==> src/rtl/vend_pkg.sv <==
// Shared types and constants for the coin-operated vending credit controller.
// FSM state encoding, decoded coin values and default price/ceiling settings.
package vend_pkg;

  typedef enum logic [1:0] {
    ST_IDLE    = 2'd0,
    ST_COLLECT = 2'd1,
    ST_VEND    = 2'd2,
    ST_REFUND  = 2'd3
  } state_t;

  localparam logic [3:0] COIN_NONE = 4'd0;
  localparam logic [3:0] COIN_1    = 4'd1;
  localparam logic [3:0] COIN_2    = 4'd2;
  localparam logic [3:0] COIN_5    = 4'd5;

  localparam int unsigned DEF_PRICE0     = 5;
  localparam int unsigned DEF_PRICE1     = 10;
  localparam int unsigned DEF_PRICE2     = 15;
  localparam int unsigned DEF_PRICE3     = 20;
  localparam int unsigned DEF_MAX_CREDIT = 50;

endpackage

==> src/rtl/price_lut.sv <==
// Item price lookup: maps the 2-bit select onto its configured price.
// Purely combinational, no latency and no flow control.
module price_lut
  import vend_pkg::*;
#(
  parameter int unsigned CREDIT_W = 8,
  parameter int unsigned PRICE0   = DEF_PRICE0,
  parameter int unsigned PRICE1   = DEF_PRICE1,
  parameter int unsigned PRICE2   = DEF_PRICE2,
  parameter int unsigned PRICE3   = DEF_PRICE3
) (
  input  logic [1:0]          sel,
  output logic [CREDIT_W-1:0] price
);

  always_comb begin
    price = CREDIT_W'(PRICE0);
    case (sel)
      2'd0:    price = CREDIT_W'(PRICE0);
      2'd1:    price = CREDIT_W'(PRICE1);
      2'd2:    price = CREDIT_W'(PRICE2);
      default: price = CREDIT_W'(PRICE3);
    endcase
  end

endmodule

==> src/rtl/credit_ctrl.sv <==
// Vending credit controller: accumulates coins, vends against credit, refunds the rest.
// All outputs registered, one cycle after the triggering input; no backpressure, refused events pulse a flag.
module credit_ctrl
  import vend_pkg::*;
#(
  parameter int unsigned CREDIT_W   = 8,
  parameter int unsigned MAX_CREDIT = DEF_MAX_CREDIT,
  parameter int unsigned PRICE0     = DEF_PRICE0,
  parameter int unsigned PRICE1     = DEF_PRICE1,
  parameter int unsigned PRICE2     = DEF_PRICE2,
  parameter int unsigned PRICE3     = DEF_PRICE3
) (
  input  logic                clk,
  input  logic                rst_n,
  input  logic [3:0]          coin_value,
  input  logic [1:0]          sel,
  input  logic                buy,
  input  logic                cancel,
  output logic [CREDIT_W-1:0] credit,
  output logic                dispense,
  output logic [1:0]          item,
  output logic [CREDIT_W-1:0] change,
  output logic                change_valid,
  output logic                coin_reject,
  output logic                insufficient
);

  localparam logic [CREDIT_W:0] MAX_SUM = (CREDIT_W+1)'(MAX_CREDIT);

  state_t              state, state_nxt;
  logic [CREDIT_W-1:0] credit_nxt, change_nxt, price;
  logic [1:0]          item_nxt;
  logic                dispense_nxt, change_valid_nxt, coin_reject_nxt, insufficient_nxt;
  logic                coin_evt;
  logic [CREDIT_W:0]   coin_sum;

  price_lut #(
    .CREDIT_W (CREDIT_W),
    .PRICE0   (PRICE0),
    .PRICE1   (PRICE1),
    .PRICE2   (PRICE2),
    .PRICE3   (PRICE3)
  ) u_price_lut (
    .sel   (sel),
    .price (price)
  );

  // One extra bit so the ceiling test can never be fooled by wrap-around.
  assign coin_evt = (coin_value != COIN_NONE);
  assign coin_sum = {1'b0, credit} + {{(CREDIT_W-3){1'b0}}, coin_value};

  always_comb begin
    state_nxt        = state;
    credit_nxt       = credit;
    item_nxt         = item;
    change_nxt       = change;
    dispense_nxt     = 1'b0;
    change_valid_nxt = 1'b0;
    coin_reject_nxt  = 1'b0;
    insufficient_nxt = 1'b0;
    case (state)
      ST_IDLE, ST_COLLECT: begin
        if (cancel && (state == ST_COLLECT)) begin
          state_nxt        = ST_REFUND;
          change_valid_nxt = 1'b1;
          change_nxt       = credit;
          coin_reject_nxt  = coin_evt;
        end else if (buy) begin
          // A refused buy still claims the cycle, so a same-cycle coin is bounced.
          coin_reject_nxt = coin_evt;
          if (credit >= price) begin
            state_nxt    = ST_VEND;
            dispense_nxt = 1'b1;
            item_nxt     = sel;
            credit_nxt   = credit - price;
          end else begin
            insufficient_nxt = 1'b1;
          end
        end else if (coin_evt) begin
          if (coin_sum <= MAX_SUM) begin
            credit_nxt = coin_sum[CREDIT_W-1:0];
            state_nxt  = ST_COLLECT;
          end else begin
            coin_reject_nxt = 1'b1;
          end
        end
      end
      ST_VEND: begin
        coin_reject_nxt = coin_evt;
        if (credit != '0) begin
          state_nxt        = ST_REFUND;
          change_valid_nxt = 1'b1;
          change_nxt       = credit;
        end else begin
          state_nxt = ST_IDLE;
        end
      end
      ST_REFUND: begin
        coin_reject_nxt = coin_evt;
        credit_nxt      = '0;
        change_nxt      = '0;
        state_nxt       = ST_IDLE;
      end
      default: state_nxt = ST_IDLE;
    endcase
  end

  always_ff @(posedge clk or negedge rst_n) begin
    if (!rst_n) begin
      state        <= ST_IDLE;
      credit       <= '0;
      item         <= '0;
      change       <= '0;
      dispense     <= 1'b0;
      change_valid <= 1'b0;
      coin_reject  <= 1'b0;
      insufficient <= 1'b0;
    end else begin
      state        <= state_nxt;
      credit       <= credit_nxt;
      item         <= item_nxt;
      change       <= change_nxt;
      dispense     <= dispense_nxt;
      change_valid <= change_valid_nxt;
      coin_reject  <= coin_reject_nxt;
      insufficient <= insufficient_nxt;
    end
  end

endmodule

==> config.mk <==
export PLATFORM = asap7
export DESIGN_NAME = credit_ctrl
export DESIGN_NICKNAME = d
export VERILOG_FILES = /design/src/rtl/vend_pkg.sv /design/src/rtl/price_lut.sv /design/src/rtl/credit_ctrl.sv
export SDC_FILE = /design/constraint.sdc
export NUM_CORES = 1
export LEC_CHECK = 0
export BUFFER_PORTS_ARGS = -buffer_cell BUFx2_ASAP7_75t_R
export CORE_MARGIN = 1.2
export CORE_UTILIZATION = 27
export CORNER = WC
export DETAILED_ROUTE_END_ITERATION = 16
export HOLD_SLACK_MARGIN = 12.0
export PLACE_DENSITY = 0.55
export SLEW_MARGIN = 10
export SYNTH_ARGS = -nofsm -noshare
export SYNTH_HDL_FRONTEND = slang
export SYNTH_HIERARCHICAL = 1
export SYNTH_MINIMUM_KEEP_SIZE = 0
export SYNTH_SLANG_ARGS = --single-unit
==> constraint.sdc <==
# times in ps, capacitances in fF
create_clock -name clk -period 560 [get_ports clk]
set_input_delay 112 -clock clk [delete_from_list [all_inputs] [get_ports clk]]
set_output_delay 112 -clock clk [all_outputs]
set_load 5 [all_outputs]
* After elaboration in Yosys (flattened, before gate mapping)
Index checks and enable logic that the tools add are counted.
** Storage, ports and cells
- Output and inout port bits :: 22
- Input port bits :: 10
- Bits in registers :: 24
- Logic and storage cells :: 72
** Operators by class
- $lt $le $gt $ge :: 2
- Reduce and logical (&&, ||, !) cells :: 12
- $add $sub $neg :: 2
- Multiplexer cells :: 33
- Bitwise operators :: 1
- Equal/unequal tests :: 14
** Operators with widths (number)
- 2-to-1 mux 8 bit :: 7
- case mux 8 bit (3 select lines) :: 1
- case mux 8 bit (2 select lines) :: 1
- case mux 5 bit (3 select lines) :: 1
- 2-to-1 mux 1 bit :: 14
- 2-to-1 mux 2 bit :: 6
- != test 4 bit (second input constant) :: 3
- adder 8 x 4 -> 9 bit :: 1
- <= comparator 9 x 6 -> 1 bit (second input constant) :: 1
- != test 3 bit (second input constant) :: 3
- greater-or-equal comparator 8 bit :: 1
- nonzero test 8 bit :: 1
- subtractor 8 bit :: 1
- == test 2 bit (second input constant) :: 3
- != test 2 bit (second input constant) :: 3
- case mux 2 bit (3 select lines) :: 1
- AND reduction 5 bit :: 1
- == test 2 x 1 -> 1 bit (second input constant) :: 2
- logical NOT 2 bit :: 2
- case mux 1 bit (2 select lines) :: 2
- AND reduction 4 bit :: 1
- nonzero test 4 bit :: 1
- OR reduction 2 bit :: 2
- AND reduction 3 bit :: 1
- 4 further kinds :: 4

* Depth between registers and ports, before layout
Gate-level depths: netlist (run 1).
- Depth after elaboration :: 7
- Depth in mapped cells :: 11
- Depth with buffers taken out :: 10

* Cells and area by module
Netlist (run 1), hierarchy kept.
** By module, submodules not included
- credit_ctrl :: sequential area each 9.098 um^2, area an instance 29.641 um^2, instances 1, cells an instance 217
- price_lut :: sequential area each 0.000 um^2, area an instance 0.831 um^2, instances 1, cells an instance 9

* Worst setup path after synthesis (run 1)
No wires, ideal clock.
- Path type :: register to register
- From :: register credit[1]
- To :: register credit[5]
- Slack :: -40.1 ps
- Library setup time :: 34.3 ps
- Stages on the path, launching flop included :: 10
- Period minus slack after synthesis :: 600.1 ps
- Arrival :: 565.8 ps
- Path buffers :: 0
- Required time :: 525.7 ps
- Cells stage by stage :: DFFASRHQNx1 -> INVx2 -> FAx1 -> MAJx2 -> AO21x1 -> XNOR2x2 -> OR3x1 -> OAI21x1 -> AND4x1 -> AO21x2
** On the way
- Word-level cells in the longest chain between the ends :: 6
- Elaborated cells on any way between the ends :: 13
- Those cells by class :: add/sub: 2; order compare: 2; eq/ne: 2; mux: 6; reduce/logical: 1
** RTL lines
- from (decl) :: RTL line credit_ctrl.sv:19 : output logic [CREDIT_W-1:0] credit,
- from (signal assigned) :: RTL line credit_ctrl.sv:120 : credit <= credit_nxt;
- parallel branches: the longest is 6 deep, another holds adder 8 x 4 -> 9 bit
Several ways; the timed one is not identified. The select of a mux whose other input is x is not followed.
A chain may end at the register's enable or synchronous reset.

* Final worst setup path (run 1)
- From :: register credit[0]
- To :: register credit[2]
The elaborated chain is that of the path after synthesis.

==> impl_results.md, run 1 <==
* Yosys top cell area share at 29.9%
* Final wirelength at ~680 um
* Yosys top cell by area: DFFASRHQNx1
* Synth-to-Final Area Change at 24.2%
* I/O pin cnt at 32
* Arrival time worst endpoint at between 600 and 700 ps
* Total die area at approximately 170 um^2
* Root Buffer: BUFx2
* ANT nets after route at 0
* Post-synthesis sequential area ratio at between 20% and 30%
* Max capacitance violation total at 0
* Leakage at 356 nW
* Slew @ Worst Pin at between 150 and 200 ps
* H-tree depth at 1
* Input/output buffers at 31
* Initial DRC Count at 43
* Critical setup path kind: register to register
* DRC at 0
* Largest net degree at the start of global routing at 25
* Hold crit path type: input port to asynchronous set/reset pin
* Clock Path Buffers at 2
* Element type at the critical path start: register
* Largest vdd supply drop at ~0.0031 V
* Worst rel slew slack at 47.6%
* First-pass DRT Iterations at 4
* Vias in the first global route at about 2.1k
* DR vias at around 2.3k
* Hold-fix buffers, CTS at 0
* Clock sink count at 24
* Final setup TNS at -72.6 ps
* Type of element capturing the critical path: register
* Vias/cell at a little over 6
* Core area at roughly 110 um^2
* Total power at between 400 and 500 uW
* Slew Viols, Final at 0
* Prevailing post-synth register cell: DFFASRHQNx1
* Cell Count, Final, Fillers Out at 386
* Die width at roughly 13 um
* Status: finished with violations
* Final nets at around 320
* Total gr overflow at 0
* Failing checks: negative setup slack
* RSZ-0062 raised after global routing: yes
* Final setup violation count at 10
* Top post-synthesis cells by area: DFFASRHQNx1, XNOR2x2, INVx1
* Mapped Avg Cell Area at 0.135 um^2
* Cells after synthesis at ~230
* Critical Path Fanout Max at 6
* Fin crit share at 102%
* Top post-synthesis cells by count: INVx1, DFFASRHQNx1, XNOR2x2
* PwrDens at 10,700 nW/um^2
* Unique masters post-synth at 47
* Worst clock skew at slightly above 10 ps
* YS warnings at 33
* WL/cell at approximately 1.8 um
* ANT cells at 0
* Starting density of the core at ~28%
* Final min period at around 570 ps
* Max frequency at roughly 1800 MHz
* CTS tree: built
* Number of synthesized register bits at 24
* Worst-skew pair later-pin latency at 77 ps
* TritonCTS buffer count at 3
* Worst setup margin at -9.21 ps
* Die Y at between 10 and 15 um
* Async S/R FF share, synth at 100%
* Pre-CTS WS at -53.9 ps
* Fin. Hold Viols at 0
* GRT Util Overall at slightly below 5%
* Global-route wire length before repair at 1070 um
* Dpl hpwl at about 540 um
* Post-synthesis cell area at 30.5 um^2
* GPL Wtd Cong at roughly 0.57
* Row cnt at 38
* Most frequent cell after synthesis: INVx1
* Critical path required time at just over 600 ps
* Worst-path clk slew at between 60 and 70 ps
* Placed insts at 378
* Fraction of layout cells with a size suffix above 1 at ~51%
path summary, 6_finish.rpt:
check                                 startpoint                      to  slack (ps)  cells past startpoint
setup reg to reg           credit[0]$_DFFE_PN0P_   credit[2]$_DFFE_PN0P_          -9                     12
hold / removal                             rst_n  insufficient$_DFF_PN0_          48                      1
max in group asynchronous                  rst_n   change[2]$_DFFE_PN0P_         463                      1
setup / recovery           credit[0]$_DFFE_PN0P_   credit[2]$_DFFE_PN0P_          -9                     12
min in group clk                          cancel  insufficient$_DFF_PN0_          66                      3
hold reg to reg            change[7]$_DFFE_PN0P_   change[7]$_DFFE_PN0P_          82                      1
worst max-delay path: stages (launching register included):
cell         delay [ps]
DFFASRHQNx1          99
BUFx6f               36
INVx8                10
AND2x4               26
FAx1                 44
XOR2x2               57
XNOR2x2              44
OA21x2               33
AOI211x1             45
OAI21x1              61
NAND2x2              35
BUFx3                39
AOI21x1              17
stage by stage:
stage	hold slack, ps	cell area, um^2	util (%)
2_1_floorplan	80.4	31.6	-
3_3_place_gp	85.0	37.0	34.2
3_5_place_dp	84.9	37.0	34.2
4_1_cts	53.3	37.8	35.0
5_1_grt	51.4	37.8	35.0
6_report	48.1	37.8	35.0
cell type report:
cell class / instances / area (um^2)
multi-input cells: 148 / 17.8
tie cells: 27 / 1.18
flip-flops and latches: 24 / 9.10
well taps: 76 / 2.22
clock buffers: 4 / 0.394
repair buffers: 70 / 5.28
fillers: 538 / 70.2
inverters: 37 / 1.88
flip-flops by register name (all words and copies together), names as in the netlist:
name,flops
credit,8
insufficient,1
state,2
change,8
change_valid,1
item,2
coin_reject,1
dispense,1
cell families after synthesis:
group / after synthesis / synth area share, %
AO/OA/AOI/OAI: 61 / 24.8
AND/OR/NAND/NOR: 55 / 16.8
buffers and inverters: 53 / 12.2
flip-flops: 24 / 29.9
XOR/XNOR: 23 / 12.1
adder cells (fa/ha/maj): 8 / 3.92
other: 2 / 0.287
placed cells by master (no fill, tap or decap), drive strengths merged, types with 9 or more instances in the layout:
cell type	Yosys	routed
BUF	16	74
INV	37	37
DFFASRHQN	24	24
TIEHI	1	24
XNOR2	18	18
NAND2	16	16
OA211	11	11
AND2	11	11
AO21	11	11
OAI22	9	9
repair_timing:
action	CTS	global route
gates cloned	1	0
setup buffers	3	1
gates resized for setup	3	0
pin swaps	10	11
endpoints found under the setup margin	10	11
report_power, final:
group	internal [mW]	switching, mW
Clock	0.00904	0.0125
Sequential	0.0643	0.0182
Combinational	0.150	0.151
metal layers:
layer | vias to the layer above | track usage [%] | routed length, um
M7 | - | 0 | 0
M3 | 119 | 9.78 | 327
M2 | 1318 | 12.1 | 286
M1 | 894 | - | -
M5 | 0 | 1.20 | 17
M4 | 17 | 0.953 | 52
M6 | 0 | 0 | 0
No activity file was read; power rests on OpenSTA's default activity.
==> run 2: changes to the inputs <==
Settings changed: PLACE_DENSITY 0.55 to 0.53.
Clock period 560 ps to 660 ps, I/O delays scaled along.
==> impl_results.md, run 2 (synthesized netlist as in run 1, its figures left out) <==
* Total stage count of the critical path at 11
* Vias/cell at between 5 and 6
* CTS tree: built
* Clock Path Buffers at 2
* Clock Power Share at ~5.4%
* Worst path max stage delay at just under 100 ps
* Vias in the first global route at between 1.5k and 2k
* Critical path required time at slightly above 700 ps
* Final min period at 610 ps
* Finished Cell Area at 35.5 um^2
* Final nets at 294
* Hold WS at ~76 ps
* Most frequent cells in the layout: BUFx2, INVx1, DFFASRHQNx1, TIEHIx1, XNOR2x2
* GPL Wtd Cong at roughly 0.58
* RSZ-0062 raised after global routing: no
* R2r setup slk at between 50 and 60 ps
* DRC at 0
* TritonCTS buffer count at 3
* Row cnt at 38
* Die width at roughly 13 um
* Max frequency at about 1600 MHz
* I/O pin cnt at 32
* Total gr overflow at 0
* Die Y at 13.0 um
* CP max-delay cell: DFFASRHQNx1
* Fin crit share at between 90% and 100%
* Sw frac at approximately 45%
* Cells along the critical path: BUFx6f -> INVx8 -> AND2x2 -> FAx1 -> MAJx2 -> MAJx2 -> XNOR2x2 -> AOI211x1 -> OAI21x1 -> NAND2x2 -> OA21x2
* Initial DRC Count at between 60 and 70
* Final setup TNS at 0 ps
* Synth-to-Final Area Change at 16.4%
* GRT Util Overall at between 4 and 5%
* Worst rel slew slack at 49.9%
* DR vias at between 2k and 2.5k
* Slew Viols, Final at 0
* PwrDens at roughly 9000 nW/um^2
* Internal power at around 170 uW
* Max capacitance violation total at 0
* Fraction of layout cells with a size suffix above 1 at 45.9%
* Dpl hpwl at between 500 and 600 um
* Placed Area at 34.9 um^2
* Final wirelength at a little over 600 um
* Slew @ Worst Pin at approximately 160 ps
* Element type at the critical path start: register
* Critical setup path kind: register to register
* Worst reg2reg path startpoint: credit[0]$_DFFE_PN0P_
* ANT cells at 0
* Most common cell after layout, fill and taps aside: BUFx2
* Core area at between 100 and 150 um^2
* WL/cell at 1.73 um
* Largest net degree at the start of global routing at 25
* ANT nets after route at 0
* Fin. Hold Viols at 0
* Net switching power at 145 uW
* Largest vdd supply drop at 0.00250 V
* Worst clock skew at 8.47 ps
* Input/output buffers at 31
* Starting density of the core at between 20% and 30%
* Flop pwr share at a little under a quarter
* Type of element capturing the critical path: register
* Worst-path clk slew at slightly above 60 ps
* Critical Path Fanout Max at 10
* Combinational Power Share at between 70 and 80%
* Regs by FF count: change x8, credit x8
* Leakage at ~320 nW
* R2r endpoint: credit[7]$_DFFE_PN0P_
* Worst-skew pair later-pin latency at between 70 and 80 ps
* Final setup violation count at 0
* Arrival time worst endpoint at around 660 ps
* Global-route wire length before repair at 1010 um
* CP delay by family, top: adder cells
* Hold crit path type: input port to asynchronous set/reset pin
* Sum of buffers and inverters on the critical path at 2
* First-pass DRT Iterations at 2
* CP most frequent cell: MAJx2
* H-tree depth at 1
* Critical Path Source: credit[0]$_DFFE_PN0P_
* Status: completed
* Clock sink count at 24
* Total die area at around 170 um^2
* Worst reg2reg path depth at 11
* Root Buffer: BUFx2
-- run 2: how the worst max path moves through the flow --
stage	to	slack, ps
after floorplan	credit[5]$_DFFE_PN0P_	60
after global placement	credit[5]$_DFFE_PN0P_	21
final	credit[7]$_DFFE_PN0P_	50
after global routing	credit[7]$_DFFE_PN0P_	24
after CTS	credit[7]$_DFFE_PN0P_	11
after detailed placement	credit[5]$_DFFE_PN0P_	19
-- run 2: area by class of cell --
cell class	count	area [um^2]
inverter	37	1.87
multi-input combinational	147	17.6
tap	76	2.22
timing repair buffer	42	3.15
sequential	24	9.10
tie	27	1.18
clock buffer	4	0.394
fill	534	72.6
-- run 2: power by group through the flow --
stage               clock (mW)  combinational [mW]  sequential (mW)
CTS                     0.0177               0.229           0.0744
global placement             0               0.228           0.0754
finish                  0.0172               0.231           0.0722
floorplan                    0               0.212           0.0655
global route            0.0185               0.243           0.0739
detailed placement           0               0.229           0.0751
-- run 2: metrics by stage --
step                utilization [%]  std cells  power, mW  worst slack, ps
finish                         32.8        357      0.320             50.2
global route                   32.8        357      0.336             24.2
global placement               32.3        351      0.304             21.4
CTS                            32.6        355      0.321             10.6
detailed placement             32.3        351      0.304             19.4
floorplan                         -        251      0.278             59.9
-- run 2: layer usage --
metal  GRT usage (%)  routed length [um]  up-vias
M7                 0                   0        -
M6                 0                   0        0
M5              1.37                  19        0
M4             0.810                  48       16
M3              8.56                 280       99
M2              11.8                 269     1144
M1                 -                   -      834
-- run 2: what timing repair did --
action / in CTS / in global routing
setup buffers: 0 / 2
resized for setup: 0 / 0
hold buffers: 0 / 0
setup endpoints to repair: 0 / 8
==> run 3: changes to the inputs <==
Clock period 660 ps to 711 ps, I/O delays scaled along.
==> impl_results.md, run 3 (synthesized netlist as in run 1, its figures left out) <==
* Largest net degree at the start of global routing at 25
* Sw frac at approximately 46%
* Most common cell after layout, fill and taps aside: BUFx2
* Slew Viols, Final at 0
* PwrDens at between 8000 and 9000 nW/um^2
* Dpl hpwl at approximately 500 um
* Flop pwr share at between 20 and 25%
* Largest vdd supply drop at 0.00246 V
* Vias/cell at between 5 and 6
* DRC at 0
* Critical setup path kind: register to register
* Total power at ~290 uW
* Register area at around 9.1 um^2
* Die width at 13.0 um
* Fillers at between 500 and 600
* Initial DRC Count at 44
* CTS tree: built
* Status: completed
* Fin crit share at around nine tenths
* R2r setup slk at 72 ps
* ANT nets after route at 0
* Vias in the first global route at 1,880
* Fraction of layout cells with a size suffix above 1 at between 40% and 50%
* Arrival time worst endpoint at 686 ps
* Wl on M2 at 274 um
* Clock Path Buffers at 2
* Fin. Hold Viols at 0
* Final wirelength at ~600 um
* Clock Power Share at 5.4%
* Leakage at a little over 300 nW
* Synth-to-Final Area Change at 14.7%
* Final nets at 288
* Final setup violation count at 0
* Worst rel slew slack at a little under half
* Die Y at 13.0 um
* DR vias at about 2.1k
* Worst-path clk slew at roughly 59 ps
* Final setup TNS at 0 ps
* Regs by FF count: change x8, credit x8
* Max capacitance violation total at 0
* Most frequent cells in the layout: BUFx2, INVx1, DFFASRHQNx1, TIEHIx1, XNOR2x2
* ANT cells at 0
* Total gr overflow at 0
* Total die area at ~170 um^2
* Worst clock skew at around 7 ps
* Critical path required time at between 700 and 800 ps
* I/O pin cnt at 32
* Hold crit path type: input port to asynchronous set/reset pin
* M3 WL at around 270 um
* Root Buffer: BUFx2
* Post-CTS Setup Bufs at 0
* Final min period at 639 ps
* Internal power at around 160 uW
* # resized after CTS at 0
* Type of element capturing the critical path: register
* GRT Util Overall at under 10%
* Core area at between 100 and 150 um^2
* Clock sink count at 24
* Hold-fix buffers, CTS at 0
* Slew @ Worst Pin at roughly 170 ps
* Worst reg2reg path depth at 10
* Cell Count, Final, Fillers Out at ~350
* R2r endpoint: credit[7]$_DFFE_PN0P_
* Net switching power at approximately 130 uW
* GPL Wtd Cong at ~0.57
* Element type at the critical path start: register
* Critical Path Fanout Max at 10
* TritonCTS buffer count at 3
* Worst reg2reg path startpoint: credit[0]$_DFFE_PN0P_
* WL/cell at 1.71 um
* Max frequency at about 1600 MHz
* H-tree depth at 1
* Input/output buffers at 31
* Combinational Power Share at a little over two thirds
* DR WL M4 at between 30 and 40 um
* Starting density of the core at around 28%
* Row cnt at 38
* Global-route wire length before repair at between 900 and 1000 um
* Area occupied by multi-input gates at 17.6 um^2
* First-pass DRT Iterations at 2
* Worst-skew pair later-pin latency at 71 ps
* RSZ-0062 raised after global routing: no
* Placed insts at 347
[run 3: cell types whose count changed in the layout (fill, tap and decap cells not counted), sizes merged]
| cell | before | now |
|---|---|---|
| BUF | 46 | 40 |
[run 3: how the worst max path moves through the flow]
stage	start	end	slack, ps	cells after the start
4_1_cts	credit[0]$_DFFE_PN0P_	credit[7]$_DFFE_PN0P_	73	10
3_5_place_dp	sel[0]	credit[5]$_DFFE_PN0P_	38	11
5_1_grt	credit[0]$_DFFE_PN0P_	credit[7]$_DFFE_PN0P_	48	10
2_1_floorplan	sel[1]	credit[1]$_DFFE_PN0P_	105	9
3_3_place_gp	sel[0]	credit[5]$_DFFE_PN0P_	38	11
6_report	credit[0]$_DFFE_PN0P_	credit[7]$_DFFE_PN0P_	72	10
[run 3: through the flow]
stage / setup slack, ps / cell area [um^2] / hold slack (ps) / util, %
floorplan: 105 / 31.6 / 80.4 / -
global placement: 38.4 / 34.6 / 85.3 / 32.0
detailed placement: 38.2 / 34.6 / 84.6 / 32.0
CTS: 72.9 / 34.9 / 83.7 / 32.3
global route: 48.4 / 34.9 / 84.6 / 32.3
finish: 71.7 / 34.9 / 82.5 / 32.3
[run 3: per-layer routing]
layer | GRT usage [%] | vias up | share of wire, %
M7 | 0 | - | 0
M6 | 0 | 0 | 0
M5 | 1.13 | 0 | 2.5
M4 | 0.739 | 15 | 6.3
M3 | 8.14 | 81 | 45
M2 | 11.2 | 1150 | 46
M1 | - | 822 | -
[run 3: layout make-up]
type                    count  share of cell area, %
well taps                  76                   6.34
multi-input cells         147                   50.3
clock buffers               4                   1.13
repair buffers             36                   7.51
inverters                  37                   5.34
tie cells                  27                   3.38
flip-flops and latches     24                   26.0
[run 3: critical path: stages, from the launching register on]
cell,delay [ps]
DFFASRHQNx1,152
INVx8,25
AND2x2,37
FAx1,47
MAJx2,53
MAJx2,43
XNOR2x2,58
AOI211x1,34
OAI21x1,55
NAND2x2,59
OA21x2,47
[run 3: power by group through the flow]
stage	logic [mW]	clock network (mW)	registers (mW)
3_3_place_gp	0.205	0	0.0737
2_1_floorplan	0.197	0	0.0608
6_report	0.205	0.0159	0.0724
4_1_cts	0.206	0.0163	0.0726
3_5_place_dp	0.206	0	0.0734
5_1_grt	0.215	0.0173	0.0741
